This design was run with modified .lib files in place of the original ASAP7 PDK's. Gate delays, capacitances and power were changed (see the excerpt below), so these are not the results of the original ASAP7. The PDK's .lef, .gds and wire RC files are unchanged.

$ cat config.mk
export PLATFORM = asap7
export DESIGN_NAME = wormhole_output_arbiter
export DESIGN_NICKNAME = d
export VERILOG_FILES = /design/src/rtl/wormhole_output_arbiter_pkg.sv /design/src/rtl/wormhole_output_arbiter_rr_arbiter.sv /design/src/rtl/wormhole_output_arbiter.sv
export SDC_FILE = /design/constraint.sdc
export NUM_CORES = 1
export LEC_CHECK = 0
export BC_NLDM_LIB_FILES = /design/modified/asap7sc7p5t_AO_RVT_FF_nldm_211120.lib /design/modified/asap7sc7p5t_INVBUF_RVT_FF_nldm_220122.lib /design/modified/asap7sc7p5t_OA_RVT_FF_nldm_211120.lib /design/modified/asap7sc7p5t_SIMPLE_RVT_FF_nldm_211120.lib /design/modified/asap7sc7p5t_SEQ_RVT_FF_nldm_220123.lib
export BUFFER_PORTS_ARGS = -buffer_cell BUFx2_ASAP7_75t_R
export CAP_MARGIN = 20
export CORE_ASPECT_RATIO = 1.4
export CORE_MARGIN = 1.5
export CORE_UTILIZATION = 58
export CORNER = BC
export CTS_BUF_LIST = BUFx8_ASAP7_75t_R
export DETAILED_ROUTE_END_ITERATION = 6
export PLACE_DENSITY_LB_ADDON = 0.12
export SYNTH_ARGS = -nofsm -noshare
export SYNTH_HDL_FRONTEND = slang
export SYNTH_SLANG_ARGS = --single-unit
$ cat constraint.sdc
# times in ps, capacitances in fF
create_clock -name clk -period 450 [get_ports clk]
set_clock_uncertainty 10 [all_clocks]
set_input_delay 67.5 -clock clk [delete_from_list [all_inputs] [get_ports clk]]
set_output_delay 67.5 -clock clk [all_outputs]
set_load 1 [all_outputs]
$ cat src/rtl/wormhole_output_arbiter_pkg.sv
// Shared router definitions: flit-type encoding, arbiter states and flit-type helpers.
// Flit type lives in data[DW-1:DW-2] of every flit.
package wormhole_output_arbiter_pkg;

  localparam int DW = 34;

  localparam logic [1:0] FLIT_HEAD   = 2'b00;
  localparam logic [1:0] FLIT_BODY   = 2'b01;
  localparam logic [1:0] FLIT_TAIL   = 2'b10;
  localparam logic [1:0] FLIT_SINGLE = 2'b11;

  typedef enum logic {
    ST_IDLE   = 1'b0,
    ST_LOCKED = 1'b1
  } arb_state_t;

  function automatic logic is_head(input logic [1:0] t);
    return (t == FLIT_HEAD) || (t == FLIT_SINGLE);
  endfunction

  function automatic logic is_tail(input logic [1:0] t);
    return (t == FLIT_TAIL) || (t == FLIT_SINGLE);
  endfunction

endpackage

$ cat src/rtl/wormhole_output_arbiter_rr_arbiter.sv
// Combinational round-robin pick: the first request at or after ptr_i (wrapping) wins.
// Zero latency; no storage, the caller owns the pointer.
module wormhole_output_arbiter_rr_arbiter #(
  parameter int N  = 6,
  parameter int PW = $clog2(N)
) (
  input  logic [N-1:0]  req_i,
  input  logic [PW-1:0] ptr_i,
  output logic [N-1:0]  grant_o,
  output logic          any_o
);

  int w_idx;

  always_comb begin
    grant_o = '0;
    any_o   = 1'b0;
    w_idx   = 0;
    for (int k = 0; k < N; k++) begin
      w_idx = int'(ptr_i) + k;
      if (w_idx >= N) w_idx = w_idx - N;
      if (!any_o && req_i[w_idx[PW-1:0]]) begin
        grant_o[w_idx[PW-1:0]] = 1'b1;
        any_o                  = 1'b1;
      end
    end
  end

endmodule

$ cat src/rtl/wormhole_output_arbiter.sv
// Wormhole output arbiter: round-robin grant on head flits, lock held until the tail fires.
// Grant 1 cycle after request; ready/valid to the locked input follow out_ready_i combinationally.
module wormhole_output_arbiter
  import wormhole_output_arbiter_pkg::*;
#(
  parameter int N_IN = 6,
  parameter int CW   = 16
) (
  input  logic              clk,
  input  logic              rst,
  input  logic [N_IN-1:0]   req_valid_i,
  input  logic [2*N_IN-1:0] req_type_i,
  input  logic              out_avail_i,
  input  logic              out_ready_i,
  output logic [N_IN-1:0]   grant_o,
  output logic              locked_o,
  output logic [N_IN-1:0]   ready_o,
  output logic              out_valid_o,
  output logic              flit_fire_o,
  output logic              avail_reset_o,
  output logic [CW-1:0]     pkt_cnt_o,
  output logic              err_o
);

  localparam int PW = $clog2(N_IN);

  arb_state_t      r_state;
  logic [PW-1:0]   r_ptr;
  logic [N_IN-1:0] r_grant;
  logic            r_locked;
  logic            r_avail_reset;
  logic [CW-1:0]   r_pkt_cnt;
  logic            r_err;
  logic            r_first_done;  // the packet's opening head has already gone out

  logic [N_IN-1:0] w_elig;
  logic [N_IN-1:0] w_pick;
  logic            w_any;
  logic [PW-1:0]   w_gidx;
  logic [1:0]      w_gtype;
  logic            w_gvalid;
  logic            w_fire;
  logic [PW-1:0]   w_ptr_nxt;

  always_comb begin
    w_elig = '0;
    for (int i = 0; i < N_IN; i++) begin
      w_elig[i] = req_valid_i[i] & is_head(req_type_i[2*i +: 2]);
    end
  end

  wormhole_output_arbiter_rr_arbiter #(
    .N  (N_IN),
    .PW (PW)
  ) u_rr (
    .req_i   (w_elig),
    .ptr_i   (r_ptr),
    .grant_o (w_pick),
    .any_o   (w_any)
  );

  always_comb begin
    w_gidx   = '0;
    w_gtype  = FLIT_BODY;
    w_gvalid = 1'b0;
    for (int i = 0; i < N_IN; i++) begin
      if (r_grant[i]) begin
        w_gidx   = PW'(i);
        w_gtype  = req_type_i[2*i +: 2];
        w_gvalid = req_valid_i[i];
      end
    end
  end

  assign w_fire    = r_locked & w_gvalid & out_ready_i;
  assign w_ptr_nxt = (w_gidx == PW'(N_IN - 1)) ? '0 : w_gidx + 1'b1;

  always_ff @(posedge clk) begin
    if (rst) begin
      r_state       <= ST_IDLE;
      r_ptr         <= '0;
      r_grant       <= '0;
      r_locked      <= 1'b0;
      r_avail_reset <= 1'b0;
      r_pkt_cnt     <= '0;
      r_err         <= 1'b0;
      r_first_done  <= 1'b0;
    end else begin
      r_avail_reset <= 1'b0;
      r_err         <= 1'b0;
      case (r_state)
        ST_IDLE: begin
          if (out_avail_i && w_any) begin
            r_state       <= ST_LOCKED;
            r_grant       <= w_pick;
            r_locked      <= 1'b1;
            r_avail_reset <= 1'b1;
            r_first_done  <= 1'b0;
          end
        end
        ST_LOCKED: begin
          if (w_fire) begin
            r_first_done <= 1'b1;
            if (is_tail(w_gtype)) begin
              r_state   <= ST_IDLE;
              r_grant   <= '0;
              r_locked  <= 1'b0;
              r_ptr     <= w_ptr_nxt;
              r_pkt_cnt <= r_pkt_cnt + 1'b1;
            end else if (w_gtype == FLIT_HEAD && r_first_done) begin
              // Stray head inside an open packet: flag it but keep forwarding.
              r_err <= 1'b1;
            end
          end
        end
        default: r_state <= ST_IDLE;
      endcase
    end
  end

  assign grant_o       = r_grant;
  assign locked_o      = r_locked;
  assign avail_reset_o = r_avail_reset;
  assign pkt_cnt_o     = r_pkt_cnt;
  assign err_o         = r_err;
  assign out_valid_o   = r_locked & w_gvalid;
  assign flit_fire_o   = w_fire;
  assign ready_o       = r_locked ? (r_grant & {N_IN{out_ready_i}}) : '0;

endmodule

$ cat asap7_excerpts/config.mk
# Excerpt of asap7/config.mk
# The design's config.mk overrides what is set with ?=.
export DONT_USE_CELLS          = *x1p*_ASAP7* *xp*_ASAP7*
export DONT_USE_CELLS          += SDF* ICG*
export PLACE_DENSITY ?= 0.60
export MIN_ROUTING_LAYER       ?= M2
export MIN_CLK_ROUTING_LAYER   ?= M4
export MAX_ROUTING_LAYER       ?= M7
$ cat asap7_excerpts/tech.lef
# Excerpt of asap7/lef/asap7_tech_1x_201209.lef
LAYER M1
  TYPE ROUTING ;
  DIRECTION VERTICAL ;
  PITCH 0.036 ;
  WIDTH 0.018 ;
END M1
LAYER M2
  TYPE ROUTING ;
  DIRECTION HORIZONTAL ;
  WIDTH 0.018 ;
  PITCH 0.045 0.036 ;
END M2
LAYER M3
  TYPE ROUTING ;
  DIRECTION VERTICAL ;
  PITCH 0.036 ;
  WIDTH 0.018 ;
END M3
LAYER M4
  TYPE ROUTING ;
  DIRECTION HORIZONTAL ;
  PITCH 0.048 ;
  WIDTH 0.024 ;
END M4
LAYER M5
  TYPE ROUTING ;
  DIRECTION VERTICAL ;
  PITCH 0.048 ;
  WIDTH 0.024 ;
END M5
LAYER M6
  TYPE ROUTING ;
  DIRECTION HORIZONTAL ;
  PITCH 0.064 ;
  WIDTH 0.032 ;
END M6
LAYER M7
  TYPE ROUTING ;
  DIRECTION VERTICAL ;
  PITCH 0.064 ;
  WIDTH 0.032 ;
  TYPE ROUTING ;
  DIRECTION VERTICAL ;
END M7
# Excerpt of asap7/lef/asap7sc7p5t_28_R_1x_220121a.lef
SITE asap7sc7p5t
  CLASS CORE ;
  SIZE 0.054 BY 0.270 ;
END asap7sc7p5t
$ cat asap7_excerpts/setRC.tcl
# Excerpt of asap7/setRC.tcl
# kohm/um and fF/um, for estimates until the routed wires are extracted.
set_layer_rc -layer M2 -resistance 4.62311E-02 -capacitance 1.84542E-01
set_layer_rc -layer M3 -resistance 3.63251E-02 -capacitance 1.53955E-01
set_layer_rc -layer M4 -resistance 2.03083E-02 -capacitance 1.89434E-01
set_layer_rc -layer M5 -resistance 1.93005E-02 -capacitance 1.71593E-01
set_layer_rc -layer M6 -resistance 1.18619E-02 -capacitance 1.76146E-01
set_layer_rc -layer M7 -resistance 1.25311E-02 -capacitance 1.47030E-01
set_wire_rc -signal -resistance 3.23151E-02 -capacitance 1.73323E-01
set_wire_rc -clock -resistance 5.13971E-02 -capacitance 1.44549E-01
$ cat asap7_excerpts/modified/cells.lib
/* modified .lib (not the original values) */
/* Excerpt of the modified library that the flow read. It holds, for a selection of cell families,
   the type with the most total area after synthesis (run 1). Some cells of the worst setup path
   after synthesis (run 1) are included. Some of that path's arcs have their delay table, with only
   the index points near the path's slews and loads. Where several tables fit an arc's edges, the
   slowest sets its delay; tables that set no delay on this path are left out. The other tables are
   samples, cut to their first index points. Units and nominal conditions, the same in each file,
   are given once. Other cells, attributes and tables are omitted. */
/* /design/modified/asap7sc7p5t_AO_RVT_FF_nldm_211120.lib (modified) */
library (asap7sc7p5t_AO_RVT_FF_nldm_211120) {
  delay_model : table_lookup;
  capacitive_load_unit (1,ff);
  leakage_power_unit : "1pW";
  time_unit : "1ps";
  voltage_unit : "1V";
  nom_voltage : 0.77;
  lu_table_template (delay_template_7x7_x1) {
    variable_1 : input_net_transition;
    variable_2 : total_output_net_capacitance;
  }
  power_lut_template (power_template_7x7_x1) {
    variable_1 : input_transition_time;
    variable_2 : total_output_net_capacitance;
  }
  cell (AO21x1_ASAP7_75t_R) {
    area : 0.08748;
    pin (Y) {
      direction : output;
      function : "(A1 * A2) + (B)";
      timing () {
        related_pin : "A1";
        timing_sense : positive_unate;
        timing_type : combinational;
        cell_fall (delay_template_7x7_x1) {
          index_1 ("40, 80");
          index_2 ("2.88, 5.76, 11.52");
          values ( \
            "48.4105, 60.1771, 82.6643", \
            "58.622, 70.5822, 93.0796" \
          );
        }
      }
    }
    pin (A1) {
      direction : input;
      capacitance : 0.607608;
      rise_capacitance : 0.607608;
      fall_capacitance : 0.599365;
    }
    pin (A2) {
      direction : input;
      capacitance : 0.62149;
      rise_capacitance : 0.62149;
      fall_capacitance : 0.621321;
    }
    pin (B) {
      direction : input;
      capacitance : 0.621774;
      rise_capacitance : 0.614282;
      fall_capacitance : 0.621774;
    }
  }
  cell (AO32x1_ASAP7_75t_R) {
    area : 0.11664;
    leakage_power () {
      value : 55.1135;
    }
    pin (Y) {
      direction : output;
      function : "(A1 * A2 * A3) + (B1 * B2)";
      timing () {
        related_pin : "B1";
        timing_sense : positive_unate;
        timing_type : combinational;
        when : "(A1 * A2 * !A3 * B2)";
        cell_rise (delay_template_7x7_x1) {
          index_1 ("5, 10, 20");
          index_2 ("0.72, 1.44, 2.88, 5.76");
          values ( \
            "28.1109, 32.7537, 40.5042, 54.116", \
            "30.5997, 35.2328, 42.9911, 56.5846", \
            "35.056, 39.6807, 47.433, 61.0711" \
          );
        }
      }
      internal_power () {
        related_pin : "B2";
        when : "(!A1 * !A2 * !A3 * B1)";
        rise_power (power_template_7x7_x1) {
          index_1 ("5, 10");
          index_2 ("0.72, 1.44, 2.88");
          values ( \
            "0.118416, 0.122724, 0.127612", \
            "0.115046, 0.119053, 0.123904" \
          );
        }
      }
    }
    pin (A1) {
      direction : input;
      capacitance : 0.544814;
      rise_capacitance : 0.540012;
      fall_capacitance : 0.544814;
    }
    pin (A2) {
      direction : input;
      capacitance : 0.460342;
      rise_capacitance : 0.460342;
      fall_capacitance : 0.45706;
    }
    pin (A3) {
      direction : input;
      capacitance : 0.507099;
      rise_capacitance : 0.507099;
      fall_capacitance : 0.503555;
    }
    pin (B1) {
      direction : input;
      capacitance : 0.476191;
      rise_capacitance : 0.475456;
      fall_capacitance : 0.476191;
    }
    pin (B2) {
      direction : input;
      capacitance : 0.434227;
      rise_capacitance : 0.434227;
      fall_capacitance : 0.429196;
    }
  }
}
/* /design/modified/asap7sc7p5t_INVBUF_RVT_FF_nldm_220122.lib (modified) */
library (asap7sc7p5t_INVBUF_RVT_FF_nldm_211120) {
  lu_table_template (delay_template_7x7_x1) {
    variable_1 : input_net_transition;
    variable_2 : total_output_net_capacitance;
  }
  cell (BUFx2_ASAP7_75t_R) {
    area : 0.0729;
    leakage_power () {
      value : 54.7965;
    }
    pin (Y) {
      direction : output;
      function : "A";
      timing () {
        related_pin : "A";
        timing_sense : positive_unate;
        timing_type : combinational;
        cell_rise (delay_template_7x7_x1) {
          index_1 ("5, 10");
          index_2 ("1.44, 2.88, 5.76");
          values ( \
            "11.5497, 13.6312, 17.3222", \
            "12.9375, 15.0137, 18.7069" \
          );
        }
      }
    }
    pin (A) {
      direction : input;
      capacitance : 0.484715;
      rise_capacitance : 0.484715;
      fall_capacitance : 0.484433;
    }
  }
  cell (INVx1_ASAP7_75t_R) {
    area : 0.04374;
    leakage_power () {
      value : 12.3942;
    }
    pin (Y) {
      direction : output;
      function : "!A";
      timing () {
        related_pin : "A";
        timing_sense : negative_unate;
        timing_type : combinational;
        cell_rise (delay_template_7x7_x1) {
          index_1 ("5, 10, 20");
          index_2 ("0.72, 1.44, 2.88");
          values ( \
            "7.67061, 10.5873, 16.2985", \
            "9.85347, 13.0709, 18.7564", \
            "12.9426, 17.2164, 23.9507" \
          );
        }
      }
    }
    pin (A) {
      direction : input;
      capacitance : 0.615344;
      rise_capacitance : 0.61531;
      fall_capacitance : 0.615344;
    }
  }
}
/* /design/modified/asap7sc7p5t_OA_RVT_FF_nldm_211120.lib (modified) */
library (asap7sc7p5t_OA_RVT_FF_nldm_211120) {
  lu_table_template (delay_template_7x7_x1) {
    variable_1 : input_net_transition;
    variable_2 : total_output_net_capacitance;
  }
  cell (OA211x2_ASAP7_75t_R) {
    area : 0.11664;
    leakage_power () {
      value : 41.7506;
    }
    pin (Y) {
      direction : output;
      function : "(A1 * B * C) + (A2 * B * C)";
      timing () {
        related_pin : "A2";
        timing_sense : positive_unate;
        timing_type : combinational;
        cell_fall (delay_template_7x7_x1) {
          index_1 ("5, 10, 20");
          index_2 ("1.44, 2.88");
          values ( \
            "33.6155, 37.8392", \
            "35.5718, 39.7788", \
            "40.1912, 44.3987" \
          );
        }
      }
    }
    pin (A1) {
      direction : input;
      capacitance : 0.476226;
      rise_capacitance : 0.472242;
      fall_capacitance : 0.476226;
    }
    pin (A2) {
      direction : input;
      capacitance : 0.501969;
      rise_capacitance : 0.501659;
      fall_capacitance : 0.501969;
    }
    pin (B) {
      direction : input;
      capacitance : 0.384575;
      rise_capacitance : 0.384575;
      fall_capacitance : 0.378656;
    }
    pin (C) {
      direction : input;
      capacitance : 0.39359;
      rise_capacitance : 0.39359;
      fall_capacitance : 0.386445;
    }
  }
}
/* /design/modified/asap7sc7p5t_SIMPLE_RVT_FF_nldm_211120.lib (modified) */
library (asap7sc7p5t_SIMPLE_RVT_FF_nldm_250407) {
  lu_table_template (delay_template_7x7) {
    variable_1 : input_net_transition;
    variable_2 : total_output_net_capacitance;
  }
  power_lut_template (power_template_7x7) {
    variable_1 : input_transition_time;
    variable_2 : total_output_net_capacitance;
  }
  cell (AND2x2_ASAP7_75t_R) {
    area : 0.08748;
    cell_leakage_power : 38.3836;
    leakage_power () {
      value : 38.3836;
    }
    pin (Y) {
      direction : output;
      function : "(A * B)";
      internal_power () {
        related_pin : "B";
        rise_power (power_template_7x7) {
          index_1 ("5, 10, 20");
          index_2 ("1.44, 2.88, 5.76");
          values ( \
            "0.640996, 0.662401, 0.683004", \
            "0.631304, 0.650014, 0.672701", \
            "0.619106, 0.630679, 0.65498" \
          );
        }
      }
    }
    pin (A) {
      direction : input;
      capacitance : 0.599459;
      rise_capacitance : 0.599459;
      fall_capacitance : 0.58749;
    }
    pin (B) {
      direction : input;
      capacitance : 0.611632;
      rise_capacitance : 0.610707;
      fall_capacitance : 0.611632;
    }
  }
  cell (AND3x1_ASAP7_75t_R) {
    area : 0.08748;
    pin (Y) {
      direction : output;
      function : "(A * B * C)";
      timing () {
        related_pin : "C";
        timing_sense : positive_unate;
        timing_type : combinational;
        cell_rise (delay_template_7x7) {
          index_1 ("10, 20, 40");
          index_2 ("0.72, 1.44");
          values ( \
            "17.982, 20.6083", \
            "19.1926, 21.8277", \
            "20.937, 23.6457" \
          );
        }
      }
    }
    pin (A) {
      direction : input;
      capacitance : 0.692521;
      rise_capacitance : 0.691567;
      fall_capacitance : 0.692521;
    }
    pin (B) {
      direction : input;
      capacitance : 0.649194;
      rise_capacitance : 0.649194;
      fall_capacitance : 0.637353;
    }
    pin (C) {
      direction : input;
      capacitance : 0.684142;
      rise_capacitance : 0.684142;
      fall_capacitance : 0.671487;
    }
  }
  cell (NAND2x1_ASAP7_75t_R) {
    area : 0.08748;
    cell_leakage_power : 34.3207;
    leakage_power () {
      value : 34.3207;
    }
    pin (Y) {
      direction : output;
      function : "(!A) + (!B)";
      timing () {
        related_pin : "A";
        timing_sense : negative_unate;
        timing_type : combinational;
        cell_rise (delay_template_7x7) {
          index_1 ("5, 10");
          index_2 ("0.72, 1.44");
          values ( \
            "10.2365, 12.8795", \
            "12.4001, 15.0588" \
          );
        }
      }
    }
    pin (A) {
      direction : input;
      capacitance : 1.06819;
      rise_capacitance : 1.06819;
      fall_capacitance : 1.03486;
    }
    pin (B) {
      direction : input;
      capacitance : 1.06974;
      rise_capacitance : 1.06815;
      fall_capacitance : 1.06974;
    }
  }
  cell (NOR3x1_ASAP7_75t_R) {
    area : 0.16038;
    cell_leakage_power : 34.9104;
    leakage_power () {
      value : 34.9104;
    }
    pin (Y) {
      direction : output;
      function : "(!A * !B * !C)";
      timing () {
        related_pin : "A";
        timing_sense : negative_unate;
        timing_type : combinational;
        cell_rise (delay_template_7x7) {
          index_1 ("5, 10");
          index_2 ("0.72, 1.44, 2.88");
          values ( \
            "6.48361, 8.47844, 12.3134", \
            "7.80042, 9.82198, 13.6677" \
          );
        }
      }
    }
    pin (A) {
      direction : input;
      capacitance : 1.16254;
      rise_capacitance : 1.16254;
      fall_capacitance : 1.15872;
    }
    pin (B) {
      direction : input;
      capacitance : 1.13116;
      rise_capacitance : 1.09125;
      fall_capacitance : 1.13116;
    }
    pin (C) {
      direction : input;
      capacitance : 1.09933;
      rise_capacitance : 1.05508;
      fall_capacitance : 1.09933;
    }
  }
  cell (OR3x1_ASAP7_75t_R) {
    area : 0.08748;
    cell_leakage_power : 51.6928;
    leakage_power () {
      value : 51.6928;
    }
    pin (Y) {
      direction : output;
      function : "(A) + (B) + (C)";
      timing () {
        related_pin : "B";
        timing_sense : positive_unate;
        timing_type : combinational;
        cell_rise (delay_template_7x7) {
          index_1 ("10, 20, 40, 80");
          index_2 ("1.44, 2.88");
          values ( \
            "22.4293, 28.6893", \
            "25.9344, 32.251", \
            "30.3384, 36.6645", \
            "35.7888, 42.1056" \
          );
        }
      }
    }
    pin (A) {
      direction : input;
      capacitance : 0.568715;
      rise_capacitance : 0.568715;
      fall_capacitance : 0.567646;
    }
    pin (B) {
      direction : input;
      capacitance : 0.533473;
      rise_capacitance : 0.52327;
      fall_capacitance : 0.533473;
    }
    pin (C) {
      direction : input;
      capacitance : 0.562253;
      rise_capacitance : 0.550852;
      fall_capacitance : 0.562253;
    }
  }
  cell (XNOR2x1_ASAP7_75t_R) {
    area : 0.17496;
    cell_leakage_power : 101.752;
    leakage_power () {
      value : 101.752;
    }
    pin (Y) {
      direction : output;
      function : "(A * B) + (!A * !B)";
      timing () {
        related_pin : "B";
        timing_sense : positive_unate;
        timing_type : combinational;
        when : "A";
        cell_rise (delay_template_7x7) {
          index_1 ("5, 10");
          index_2 ("0.72, 1.44, 2.88");
          values ( \
            "23.4884, 25.8598, 29.8859", \
            "25.0059, 27.3701, 31.4024" \
          );
        }
      }
    }
    pin (A) {
      direction : input;
      capacitance : 1.49629;
      rise_capacitance : 1.45656;
      fall_capacitance : 1.49629;
    }
    pin (B) {
      direction : input;
      capacitance : 1.51232;
      rise_capacitance : 1.49961;
      fall_capacitance : 1.51232;
    }
  }
}
/* /design/modified/asap7sc7p5t_SEQ_RVT_FF_nldm_220123.lib (modified) */
library (asap7sc7p5t_SEQ_RVT_FF_nldm_220123) {
  lu_table_template (delay_template_7x7) {
    variable_1 : input_net_transition;
    variable_2 : total_output_net_capacitance;
  }
  power_lut_template (passive_power_template_7x1) {
    variable_1 : input_transition_time;
  }
  cell (DFFHQNx1_ASAP7_75t_R) {
    area : 0.2916;
    leakage_power () {
      value : 73.842;
    }
    pin (QN) {
      direction : output;
      function : "IQN";
      timing () {
        related_pin : "CLK";
        timing_sense : non_unate;
        timing_type : rising_edge;
        cell_rise (delay_template_7x7) {
          index_1 ("5, 10");
          index_2 ("0.72, 1.44, 2.88");
          values ( \
            "37.8055, 41.5365, 47.6368", \
            "39.5671, 43.2536, 49.3609" \
          );
        }
      }
    }
    pin (CLK) {
      direction : input;
      capacitance : 0.412388;
      rise_capacitance : 0.408785;
      fall_capacitance : 0.412388;
      internal_power () {
        when : "(!D * !QN)";
        fall_power (passive_power_template_7x1) {
          index_1 ("5, 10, 20");
          values ( \
            "0.598549, 0.593718, 0.589418" \
          );
        }
      }
    }
    pin (D) {
      direction : input;
      capacitance : 0.490866;
      rise_capacitance : 0.490866;
      fall_capacitance : 0.489212;
    }
    ff (IQN,IQNN) {
      clocked_on : "CLK";
      next_state : "!D";
    }
  }
}
Results with the modified .lib:
### Use of the excerpt's cells after synthesis (run 1)

Cells by type
* DFFHQNx1: number 30, area of all instances 8.748 µm²
* AND2x2: number 43, area of all instances 3.762 µm²
* AND3x1: number 41, area of all instances 3.587 µm²
* AO32x1: number 13, area of all instances 1.516 µm²
* NAND2x1: number 16, area of all instances 1.400 µm²
* BUFx2: number 19, area of all instances 1.385 µm²
* AO21x1: number 15, area of all instances 1.312 µm²
* OR3x1: number 15, area of all instances 1.312 µm²
* INVx1: number 29, area of all instances 1.268 µm²
* OA211x2: number 10, area of all instances 1.166 µm²
* NOR3x1: number 7, area of all instances 1.123 µm²
* XNOR2x1: number 6, area of all instances 1.050 µm²
* types not in the excerpt (25): number 93, area of all instances 11.183 µm²
* all cells: number 337, area of all instances 38.812 µm²

### Worst setup path after synthesis (run 1), arc by arc

OpenSTA, ideal clock, no wires.

* path type: input -> register
* input arrival: 67.5 ps

Arc by arc
* XNOR2x1: timing arc B->Y, transitions rise->rise, slew at the input 0.0 ps, output load 1.67 fF, cell delay 25.0 ps, arrival at the output 92.5 ps
* AND3x1: timing arc C->Y, transitions rise->rise, slew at the input 24.4 ps, output load 0.48 fF, cell delay 18.7 ps, arrival at the output 111.2 ps
* AO32x1: timing arc B1->Y, transitions rise->rise, slew at the input 8.0 ps, output load 1.61 fF, cell delay 35.2 ps, arrival at the output 146.3 ps
* OR3x1: timing arc B->Y, transitions rise->rise, slew at the input 26.1 ps, output load 2.23 fF, cell delay 30.7 ps, arrival at the output 177.1 ps
* AOI211x1: timing arc A1->Y, transitions rise->fall, slew at the input 25.3 ps, output load 3.79 fF, cell delay 46.3 ps, arrival at the output 223.4 ps
* AO21x1: timing arc A1->Y, transitions fall->fall, slew at the input 74.3 ps, output load 4.72 fF, cell delay 64.8 ps, arrival at the output 288.2 ps
* AO221x1: timing arc C->Y, transitions fall->fall, slew at the input 45.0 ps, output load 0.50 fF, cell delay 47.0 ps, arrival at the output 335.2 ps
* OA211x2: timing arc A2->Y, transitions fall->fall, slew at the input 14.0 ps, output load 0.49 fF, cell delay 34.7 ps, arrival at the output 369.8 ps

* arrival time: 369.8 ps
* data required time: 427.0 ps
* setup slack: 57.1 ps

Results with the modified .lib:
==> results of run 1 <==
==> Yosys cell counts, types with 4 or more instances <==
library cell,count
OAI21x1_ASAP7_75t_R,8
NOR3x1_ASAP7_75t_R,7
XNOR2x2_ASAP7_75t_R,6
DFFHQNx1_ASAP7_75t_R,30
INVx1_ASAP7_75t_R,29
AO32x1_ASAP7_75t_R,13
OA21x2_ASAP7_75t_R,8
OA211x2_ASAP7_75t_R,10
BUFx2_ASAP7_75t_R,19
AND3x1_ASAP7_75t_R,41
AO21x1_ASAP7_75t_R,15
OA22x2_ASAP7_75t_R,4
OR5x1_ASAP7_75t_R,5
AND4x1_ASAP7_75t_R,5
AND2x2_ASAP7_75t_R,43
XNOR2x1_ASAP7_75t_R,6
AOI21x1_ASAP7_75t_R,7
NAND2x1_ASAP7_75t_R,16
AO221x1_ASAP7_75t_R,5
OR3x1_ASAP7_75t_R,15
NOR2x1_ASAP7_75t_R,9
OR4x1_ASAP7_75t_R,9
OR2x2_ASAP7_75t_R,7
==> final timing paths <==
check	from	end	slack (ps)	depth (start not counted)
max	r_ptr[2]$_SDFFE_PP0P_	grant_o[4]$_SDFFE_PP0P_	52	8
min	locked_o$_SDFFE_PP0P_	locked_o$_SDFFE_PP0P_	39	1
min reg2reg	locked_o$_SDFFE_PP0P_	locked_o$_SDFFE_PP0P_	39	1
max reg2reg	r_ptr[2]$_SDFFE_PP0P_	grant_o[4]$_SDFFE_PP0P_	52	8
==> power breakdown <==
part / switching [mW] / internal, mW
Clock: 0.0311 / 0.0490
Sequential: 0.00367 / 0.0861
Combinational: 0.0366 / 0.0343
==> worst reg2reg max path, stage by stage (launching register included) <==
cell	delay, ps
DFFHQNx1_ASAP7_75t_R	45
INVx2_ASAP7_75t_R	35
AND3x1_ASAP7_75t_R	27
AO32x1_ASAP7_75t_R	36
OR3x1_ASAP7_75t_R	34
AOI211x1_ASAP7_75t_R	52
AO21x1_ASAP7_75t_R	69
AO221x1_ASAP7_75t_R	50
OA211x2_ASAP7_75t_R	35
==> final cells by class <==
type | instances | area share, %
Clock inverter | 1 | 0.160
Tap cell | 70 | 4.49
Timing Repair Buffer | 65 | 10.8
Inverter | 32 | 3.24
Clock buffer | 6 | 2.31
Sequential cell | 30 | 19.2
Multi-Input combinational cell | 256 | 59.8
==> cells in the final DEF, fill, tap and decap left out, types with 4 or more instances in the layout <==
cell type,count
AND3x1_ASAP7_75t_R,41
XNOR2x1_ASAP7_75t_R,6
NAND2x1_ASAP7_75t_R,16
DFFHQNx1_ASAP7_75t_R,30
AO32x1_ASAP7_75t_R,13
NOR3x1_ASAP7_75t_R,7
INVx1_ASAP7_75t_R,29
XNOR2x2_ASAP7_75t_R,6
AND4x1_ASAP7_75t_R,5
AO21x1_ASAP7_75t_R,15
OR2x2_ASAP7_75t_R,7
OA22x2_ASAP7_75t_R,4
AND2x2_ASAP7_75t_R,43
OR4x1_ASAP7_75t_R,9
BUFx2_ASAP7_75t_R,54
OR5x1_ASAP7_75t_R,5
OAI21x1_ASAP7_75t_R,8
AO221x1_ASAP7_75t_R,5
OA21x2_ASAP7_75t_R,8
AOI21x1_ASAP7_75t_R,7
NOR2x1_ASAP7_75t_R,9
BUFx3_ASAP7_75t_R,11
OA211x2_ASAP7_75t_R,10
OR3x1_ASAP7_75t_R,15
BUFx8_ASAP7_75t_R,6
==> sequential cells by signal, indices dropped and copies added, names as in the netlist <==
name,cells
r_state,1
grant_o,6
locked_o,1
pkt_cnt_o,16
r_first_done,1
err_o,1
avail_reset_o,1
r_ptr,3
==> layer usage <==
layer | routed length, um | global-route usage, %
M2 | 273 | 15.4
M3 | 533 | 22.1
M4 | 54 | 1.03
M5 | 58 | 4.26
M6 | 0 | 0
M7 | 0 | 0
==> cell families after synthesis <==
group                  Yosys count  share of synthesized area (%)
AND/OR/NAND/NOR                161                           38.8
AO/OA/AOI/OAI                   82                           25.7
buffers and inverters           51                           7.36
flip-flops                      30                           22.5
XOR/XNOR                        13                           5.60
==> per-stage QoR <==
stage	hold WS (ps)	power, mW	setup WS, ps
after floorplan	33.6	0.148	57.1
after global placement	37.7	0.162	24.7
after detailed placement	38.2	0.162	21.0
after CTS	38.5	0.240	53.6
after global routing	40.3	0.247	39.0
final	39.0	0.241	51.7
==> summary.md, run 1 <==
| Metric | Value |
|---|---|
| Run status | completed |
| Max rail drop VDD | 0.00152 V |
| Core utilization of the finished layout | 70.2% |
| Data required, critical path | 465 ps |
| Initial standard-cell utilization of the core | 59.9% |
| NumNets Final | 412 |
| Antenna viol nets, final | 0 |
| Synth Cell Area | 38.8 um2 |
| Number of setup buffers added after CTS | 0 |
| Maximum number of pins on one net before global-route repair | 23 |
| Number of violations of the max-capacitance limit | 0 |
| Number of instances resized during post-cts repair | 0 |
| Post-Route Setup TNS | 0 ps |
| Number of synthesized register bits | 30 |
| Most used flip-flop cell after synthesis | DFFHQNx1_ASAP7_75t_R |
| Wire length per cell | 2.00 um |
| Post-Syn Instances | 337 |
| Yosys top cell area share | 22.5% |
| Layout-stage area growth over the synthesis result | 17.2% |
| Mapped Avg Cell Area | 0.115 um2 |
| Detailed placer's ending HPWL | 759 um |
| Cell area reported after detailed placement | 44.4 um2 |
| Vias in the first global route | 3,233 |
| Diodes inserted | 0 |
| Series of cell instances along the critical path | INVx2, AND3x1, AO32x1, OR3x1, AOI211x1, AO21x1, AO221x1, OA211x2 |
| Rel. slew slack | 47.5% |
| Htree depth | 2 |
| Final weighted congestion in routability-driven placement | 0.568 |
| Multi-input combinational cell area | 27.2 um2 |
| Clock-pin slew on the worst setup and hold paths | 9 ps |
| Pwr per Cell Area | 5290 nW/um2 |
| Layout Cells excl Fill | 460 |
| CTS max path bufs | 2 |
| Number of port buffers | 54 |
| Post-route clock period utilization | 88.5% |
| Die Y-Extent | 12.7 um |
| DRC violations left | 0 |
| Final-report hold violation count | 0 |
| Crit start category | flop |
| Cts bufs inserted | 5 |
| TritonCTS Sinks | 30 |
| Number of distinct library cells after synthesis | 37 |
| Number of buffers and inverters on the critical path | 1 |
| Core area | 64.8 um2 |
| Worst min-delay path category | flop to flop |
| Placed insts | 453 |
| Share of flip-flops with an asynchronous set or reset after synthesis | 0% |
| Latest clock arrival within the worst-skew pair | 31 ps |
| CTS tree | built |
| Number of slew-limit violations in the final report | 0 |
| Number of warnings reported in the yosys synthesis log | 1 |
| Final global-route overflow total | 0 |
| Number of placement rows | 35 |
| Max FO, Critical Path | 13 |
| Width of the chip | 9.91 um |
| Overall routed net length | 920 um |
| Number of vias in the routed layout | 3,394 |
| Critical Path Slowest Stage Cell | AO21x1_ASAP7_75t_R |
| Cell types occupying the most area after synthesis | DFFHQNx1_ASAP7_75t_R (23%), AND2x2_ASAP7_75t_R (9.7%), AND3x1_ASAP7_75t_R (9.2%) |
| Share of final-layout standard cells stronger than drive strength 1 | 41.5% |
| Kind of critical path | flop to flop |
| Post-Syn Nets | 359 |
| Leakage power of the design | 17.2 nW |
| Max stage delay on crit path | 69 ps |
| DRT iter0 DRCs | 94 |
| First-pass GRT wire length | 1.49 mm |
| Vias per cell | 7.38 |
| Setup violation total in the final timing report | 0 |
| Signal arrival time at the worst endpoint | 413 ps |
| Seq. cell area | 8.75 um2 |
| Final instance area | 45.5 um2 |
| Share of synthesized area occupied by flip-flops and latches | 22.5% |
| Setup repair after global routing missed its margin | no |
| Clock period minus final worst setup slack | 398 ps |
| Clock tree root buffer cell | BUFx8_ASAP7_75t_R |
| Delay-heaviest family, CP | compound AO/OA/AOI/OAI gates |
| Achievable clock frequency | 2510 MHz |
| Worst-margin pin slew | 168 ps |
| Total Routing Usage GR | 8.97% |
| Fill cell total of the finished layout | 394 |
| Worst Setup End Kind | flop |
| Post-cts hold buffer count | 0 |
| I/O pins | 55 |
| Post-synth top area cell | DFFHQNx1_ASAP7_75t_R |
| Drt pass-1 iters | 4 |
| Area of the die | 126 um2 |
(Power assumes the default switching activity.)
==> inputs of run 2 (changes only) <==
- clock period: 450 -> 425 ps (I/O delays scaled with it)
Results with the modified .lib:
==> run 2 against run 1 <==
  * Total power is 7.8% higher
  * Global-route usage is 0.31 points lower
  * Routed wire length is 0.22% higher
  * Sequential cell count stayed put
  * Sequential share of layout area is 0.068 points lower
  * Final cell count is 0.43% higher
  * Largest power group unchanged
==> summary.md, run 2 (synthesis gave the netlist of run 1 again) <==
| Metric | Value |
|---|---|
| Final Total Pwr | 0.259 mW (+7.8%) |
| Vias in the first global route | 3,064 (-5.2%) |
| Cell area reported after detailed placement | 44.5 um2 (+0.20%) |
| CTS tree | built |
| Startpoint of the most critical register-to-register path | r_ptr[1]$_SDFFE_PP0P_ |
| DRT iter0 DRCs | 48 (-49%) |
| Layout Cells excl Fill | 462 (+0.43%) |
| Vias per cell | 7.24 (-1.8%) |
| Setup repair after global routing missed its margin | no |
| Number of flip-flops under the largest register name | 16 (unchanged) |
| Core utilization of the finished layout | 70.4% (+0.25 points) |
| Share of final-layout standard cells stronger than drive strength 1 | 41.8% (+0.30 points) |
| Achievable clock frequency | 2550 MHz (+1.7%) |
| Post-route worst hold slack | 36.4 ps (-2.61 ps) |
| I/O pins | 55 (unchanged) |
| CTS max path bufs | 2 (unchanged) |
| First-pass GRT wire length | 1.41 mm (-5.0%) |
| Crit. Startpoint | r_ptr[1]$_SDFFE_PP0P_ |
| Clock-pin slew on the worst setup and hold paths | 9 ps (about the same) |
| Wire length per cell | 2.00 um (-0.22%) |
| Clock tree root buffer cell | BUFx8_ASAP7_75t_R |
| Rel. slew slack | 47.6% (+0.11 points) |
| Leakage power of the design | 17.3 nW (+0.32%) |
| Final-report hold violation count | 0 (unchanged) |
| Number of vias in the routed layout | 3,346 (-1.4%) |
| DRC violations left | 0 (unchanged) |
| Worst-margin pin slew | 168 ps (-0.366 ps) |
| Number of port buffers | 54 (unchanged) |
| Number of instances resized during post-cts repair | 0 (unchanged) |
| Clock period minus final worst setup slack | 392 ps (-6.69 ps) |
| Commonest non-fill, non-tap cells in the layout | BUFx2_ASAP7_75t_R (54), AND2x2_ASAP7_75t_R (43), AND3x1_ASAP7_75t_R (41) |
| Initial standard-cell utilization of the core | 59.9% (unchanged) |
| Core area | 64.8 um2 (unchanged) |
| Area of the die | 126 um2 (unchanged) |
| Htree depth | 2 (unchanged) |
| Cts bufs inserted | 5 (unchanged) |
| Run status | completed |
| Placed insts | 454 (+0.22%) |
| Post-Route Setup TNS | 0 ps (unchanged) |
| Crit path to | grant_o[3]$_SDFFE_PP0P_ |
| Signal arrival time at the worst endpoint | 408 ps (-5 ps) |
| Maximum number of pins on one net before global-route repair | 23 (unchanged) |
| Logic depth of the worst register-to-register path | 8 (unchanged) |
| Number of placement rows | 35 (unchanged) |
| Number of slew-limit violations in the final report | 0 (unchanged) |
| Post-route clock period utilization | 92.2% (+3.6 points) |
| Layout-stage area growth over the synthesis result | 17.6% |
| Final weighted congestion in routability-driven placement | 0.589 (+3.6%) |
| Max rail drop VDD | 0.00165 V (+9.0%) |
| Antenna viol nets, final | 0 (unchanged) |
| Die Y-Extent | 12.7 um (unchanged) |
| Worst Setup End Kind | flop |
| Diodes inserted | 0 (unchanged) |
| Kind of critical path | flop to flop |
| Detailed placer's ending HPWL | 762 um (+0.40%) |
| Width of the chip | 9.91 um (unchanged) |
| Worst slack at placement | 26.5 ps (+5.51 ps) |
| Overall routed net length | 922 um (+0.22%) |
| Drt pass-1 iters | 4 (unchanged) |
| TritonCTS Sinks | 30 (unchanged) |
| Post-cts hold buffer count | 0 (unchanged) |
| Minimum setup slack among reg-to-reg paths | 33 ps (-18 ps) |
| Max FO, Critical Path | 9 (-4) |
| Crit start category | flop |
| Commonest non-fill, non-tap cell in the layout | BUFx2_ASAP7_75t_R |
| NumNets Final | 413 (+0.24%) |
| Pwr per Cell Area | 5680 nW/um2 (+7.4%) |
| Setup violation total in the final timing report | 0 (unchanged) |
| Latest clock arrival within the worst-skew pair | 31 ps (about the same) |
| Number of setup buffers added after CTS | 0 (unchanged) |
| Reg-to-reg critical path endpoint | grant_o[3]$_SDFFE_PP0P_ |
| Final global-route overflow total | 0 (unchanged) |
| Total Routing Usage GR | 8.66% (-0.31 points) |
| PnR worst setup slack | 33.4 ps (-18.3 ps) |
| Number of violations of the max-capacitance limit | 0 (unchanged) |
| Data required, critical path | 442 ps (-23 ps) |
| Final instance area | 45.7 um2 (+0.35%) |
| Worst min-delay path category | input pin to flop |
[run 2: cell count changes in the layout (fill, tap and decap cells not counted), sizes merged]
cell,change
BUF,+1
INV,+1
[run 2: cell type report]
class,count,area [um2]
clock buffer,6,1.05
clock inverter,2,0.146
fill,373,19.2
inverter,32,1.47
multi-input combinational,256,27.2
sequential,30,8.75
tap,70,2.04
timing repair buffer,66,4.99
[run 2: worst min-delay path by stage]
stage | from | end | cells past startpoint
finish | rst | pkt_cnt_o[10]$_SDFFE_PP0P_ | 2
global route | rst | pkt_cnt_o[10]$_SDFFE_PP0P_ | 2
CTS | rst | pkt_cnt_o[10]$_SDFFE_PP0P_ | 2
detailed placement | pkt_cnt_o[13]$_SDFFE_PP0P_ | pkt_cnt_o[13]$_SDFFE_PP0P_ | 1
global placement | pkt_cnt_o[13]$_SDFFE_PP0P_ | pkt_cnt_o[13]$_SDFFE_PP0P_ | 1
floorplan | locked_o$_SDFFE_PP0P_ | locked_o$_SDFFE_PP0P_ | 1
[run 2: metal layers]
layer	wire [um]	global-route usage, %	up-vias
M3	533	21.6	179
M2	278	14.4	1795
M7	0	0	-
M6	0	0	0
M4	52	0.933	57
M5	58	4.29	0
M1	-	-	1315
[run 2: critical path: stages (launching register included)]
cell	delay [ps]
DFFHQNx1_ASAP7_75t_R	67
INVx2_ASAP7_75t_R	36
NAND2x1_ASAP7_75t_R	44
OA22x2_ASAP7_75t_R	47
NAND2x1_ASAP7_75t_R	24
OA211x2_ASAP7_75t_R	54
OA21x2_ASAP7_75t_R	27
OR4x1_ASAP7_75t_R	38
AO32x1_ASAP7_75t_R	38
[run 2: where the power goes]
part,internal (mW),switching [mW],leakage [nW]
combinational,0.0373,0.0403,14.3
clock,0.0528,0.0356,0.613
sequential,0.0910,0.00250,2.41
==> inputs of run 3 (changes only) <==
- ABC_AREA: unset -> 1
- CORE_UTILIZATION: 58 -> 59
Results with the modified .lib:
==> run 3 against run 2 <==
  * Register-to-register slack improved by 38 ps
  * Via count increased by 0.96%
  * Die area grew 12%
  * Sequential cell count unchanged
  * Fmax grew 11%
  * Critical endpoint is now grant_o[0]$_SDFFE_PP0P_
  * Largest cell class unchanged
  * Highest routed layer unchanged
==> summary.md, run 3 <==
| Metric | Value |
|---|---|
| Number of vias in the routed layout | 3,378 (+0.96%) |
| Kind of critical path | flop to flop |
| Maximum number of pins on one net before global-route repair | 26 (+13%) |
| Wire length per cell | 1.64 um (-18%) |
| Width of the chip | 10.5 um (+5.7%) |
| Initial standard-cell utilization of the core | 60.4% (+0.49 points) |
| Number of port buffers | 54 (unchanged) |
| Number of synthesized register bits | 30 (unchanged) |
| Diodes inserted | 0 (unchanged) |
| Overall routed net length | 903 um (-2.1%) |
| Clock-pin slew on the worst setup and hold paths | 9 ps (about the same) |
| TritonCTS Sinks | 30 (unchanged) |
| Pwr per Cell Area | 4500 nW/um2 (-21%) |
| I/O pins | 55 (unchanged) |
| Yosys top cell area share | 25.6% (+3.0 points) |
| Number of distinct library cells after synthesis | 30 (-19%) |
| Area of the die | 141 um2 (+12%) |
| Latest clock arrival within the worst-skew pair | 31 ps (about the same) |
| Cell types occupying the most area after synthesis | NOR2x1_ASAP7_75t_R (26%), DFFHQNx1_ASAP7_75t_R (19%), NOR3x1_ASAP7_75t_R (11%) |
| NumNets Final | 497 (+20%) |
| Antenna viol nets, final | 0 (unchanged) |
| Layout-stage area growth over the synthesis result | 13.6% |
| Clock tree root buffer cell | BUFx8_ASAP7_75t_R |
| Core area | 76.5 um2 (+18%) |
| Data required, critical path | 440 ps (-2 ps) |
| Post-Route Setup TNS | 0 ps (unchanged) |
| Share of synthesized area occupied by flip-flops and latches | 19.0% (-3.6 points) |
| Post-Syn Instances | 422 (+25%) |
| Post-synth top area cell | NOR2x1_ASAP7_75t_R |
| Mapped Avg Cell Area | 0.109 um2 (-5.0%) |
| Worst min-delay path category | flop to flop |
| Library cell with the highest instance count after synthesis | NOR2x1_ASAP7_75t_R |
| Number of violations of the max-capacitance limit | 0 (unchanged) |
| Final-report hold violation count | 0 (unchanged) |
| Post-Syn Nets | 444 (+24%) |
| Setup violation total in the final timing report | 0 (unchanged) |
| Drt pass-1 iters | 2 (-2) |
| Post-route clock period utilization | 83.2% (-8.9 points) |
| Post-route worst hold slack | 45.3 ps (+8.94 ps) |
| Core utilization of the finished layout | 68.6% (-1.8 points) |
| Fill cell total of the finished layout | 455 (+22%) |
| Clock period minus final worst setup slack | 354 ps (-37.9 ps) |
| Crit start category | flop |
| Run status | completed |
| Minimum setup slack among reg-to-reg paths | 71 ps (+38 ps) |
| Leakage power of the design | 18.9 nW (+9.0%) |
| CTS tree | built |
| Detailed placer's ending HPWL | 739 um (-3.1%) |
| Max rail drop VDD | 0.00180 V (+9.3%) |
| CTS max path bufs | 2 (unchanged) |
| Achievable clock frequency | 2830 MHz (+11%) |
| Worst Setup End Kind | flop |
| Die Y-Extent | 13.5 um (+6.2%) |
| Number of warnings reported in the yosys synthesis log | 1 (unchanged) |
| Number of placement rows | 38 (+8.6%) |
| Signal arrival time at the worst endpoint | 369 ps (-40 ps) |
| DRT iter0 DRCs | 26 (-46%) |
| Final global-route overflow total | 0 (unchanged) |
| Commonest non-fill, non-tap cells in the layout | NOR2x1_ASAP7_75t_R (135), BUFx2_ASAP7_75t_R (54), INVx1_ASAP7_75t_R (47) |
| Rel. slew slack | 73.6% (+26 points) |
| Worst slack at placement | 70.5 ps (+44.0 ps) |
| Number of slew-limit violations in the final report | 0 (unchanged) |
| Commonest non-fill, non-tap cell in the layout | NOR2x1_ASAP7_75t_R |
| Post-cts hold buffer count | 0 (unchanged) |
| Htree depth | 2 (unchanged) |
| Number of flip-flops under the largest register name | 16 (unchanged) |
| First-pass GRT wire length | 1.48 mm (+4.5%) |
| Cell area reported after detailed placement | 51.5 um2 (+16%) |
| Number of instances resized during post-cts repair | 0 (unchanged) |
| Setup repair after global routing missed its margin | no |
| Share of final-layout standard cells stronger than drive strength 1 | 29.5% (-12 points) |
| Final weighted congestion in routability-driven placement | 0.553 (-6.2%) |
| Cts bufs inserted | 5 (unchanged) |
| Worst-margin pin slew | 84.6 ps (-83.1 ps) |
| PnR worst setup slack | 71.3 ps (+37.9 ps) |
| Max FO, Critical Path | 12 (+3) |
| DRC violations left | 0 (unchanged) |
| Share of flip-flops with an asynchronous set or reset after synthesis | 0% (unchanged) |
| Total Routing Usage GR | 8.03% (-0.63 points) |
| Vias in the first global route | 3,322 (+8.4%) |
| Synth Cell Area | 46.2 um2 (+19%) |
| Final instance area | 52.4 um2 (+15%) |
| Number of setup buffers added after CTS | 0 (unchanged) |
| Most used flip-flop cell after synthesis | DFFHQNx1_ASAP7_75t_R |
| Most instantiated cells after synthesis | NOR2x1_ASAP7_75t_R (135), INVx1_ASAP7_75t_R (45), NAND2x1_ASAP7_75t_R (33) |
| Vias per cell | 6.13 (-15%) |
## run 3: cell count changes in the layout (fill, tap and decap cells not counted), sizes merged, moves of 13 or more
cell / delta
NOR2: +131
INV: +29
NOR3: +26
NAND2: +19
OR3: -15
AND3: -14
AND2: -13
AO32: -13
## run 3: per-layer routing
layer,track usage [%],part of all wire (%),wire (um),vias to the layer above
M2,14.6,34,306,1772
M5,3.22,5.6,51,0
M4,2.07,6.0,54,50
M1,-,-,-,1412
M7,0,0,0,-
M6,0,0,0,0
M3,18.7,54,491,144
## run 3: worst max-delay path, stage by stage (launching register included)
cell                  delay, ps
DFFHQNx1_ASAP7_75t_R         59
INVx3_ASAP7_75t_R            19
NOR2x1_ASAP7_75t_R           18
NOR2x2_ASAP7_75t_R           19
INVx1_ASAP7_75t_R            19
NOR2x1_ASAP7_75t_R           18
NOR3x1_ASAP7_75t_R           15
BUFx3_ASAP7_75t_R            20
INVx1_ASAP7_75t_R            21
NOR3x2_ASAP7_75t_R           19
NAND3x1_ASAP7_75t_R          47
NOR3x1_ASAP7_75t_R           19
NOR3x1_ASAP7_75t_R           14
NOR2x1_ASAP7_75t_R           10
NOR2x1_ASAP7_75t_R            9
NOR2x1_ASAP7_75t_R            7
## run 3: final timing paths
check	end	from	cells past startpoint
max reg2reg	grant_o[0]$_SDFFE_PP0P_	r_ptr[2]$_SDFFE_PP0P_	15
min	pkt_cnt_o[0]$_SDFFE_PP0P_	pkt_cnt_o[0]$_SDFFE_PP0P_	2
min reg2reg	pkt_cnt_o[0]$_SDFFE_PP0P_	pkt_cnt_o[0]$_SDFFE_PP0P_	2
max	grant_o[0]$_SDFFE_PP0P_	r_ptr[2]$_SDFFE_PP0P_	15
## run 3: logic make-up (layout without fill, tap and decap cells)
kind of cell	count (synthesis)	count (layout)	share of synthesized area (%)
compound gates	37	37	9.29
xor+xnor	12	12	4.17
buf+inv	72	125	9.00
simple gates	271	271	58.6
flops	30	30	19.0
## run 3: report_power, final
| part | total, mW | switching, mW | internal (mW) |
|---|---|---|---|
| clock | 0.0761 | 0.0327 | 0.0434 |
| sequential | 0.0928 | 0.00203 | 0.0908 |
| combinational | 0.0669 | 0.0401 | 0.0268 |
## run 3: through the flow
stage,power (mW),std cells
2_1_floorplan,0.149,422
3_3_place_gp,0.161,544
3_5_place_dp,0.162,544
4_1_cts,0.237,551
5_1_grt,0.244,551
6_report,0.236,551
## run 3: layout make-up
type	instances	area (um2)	share of cell area, %
clock inverter	2	0.0875	0.167
inverter	61	3.06	5.84
multi-input combinational	320	33.3	63.4
clock buffer	5	0.875	1.67
timing repair buffer	57	4.20	8.01
tap	76	2.22	4.23
sequential	30	8.75	16.7
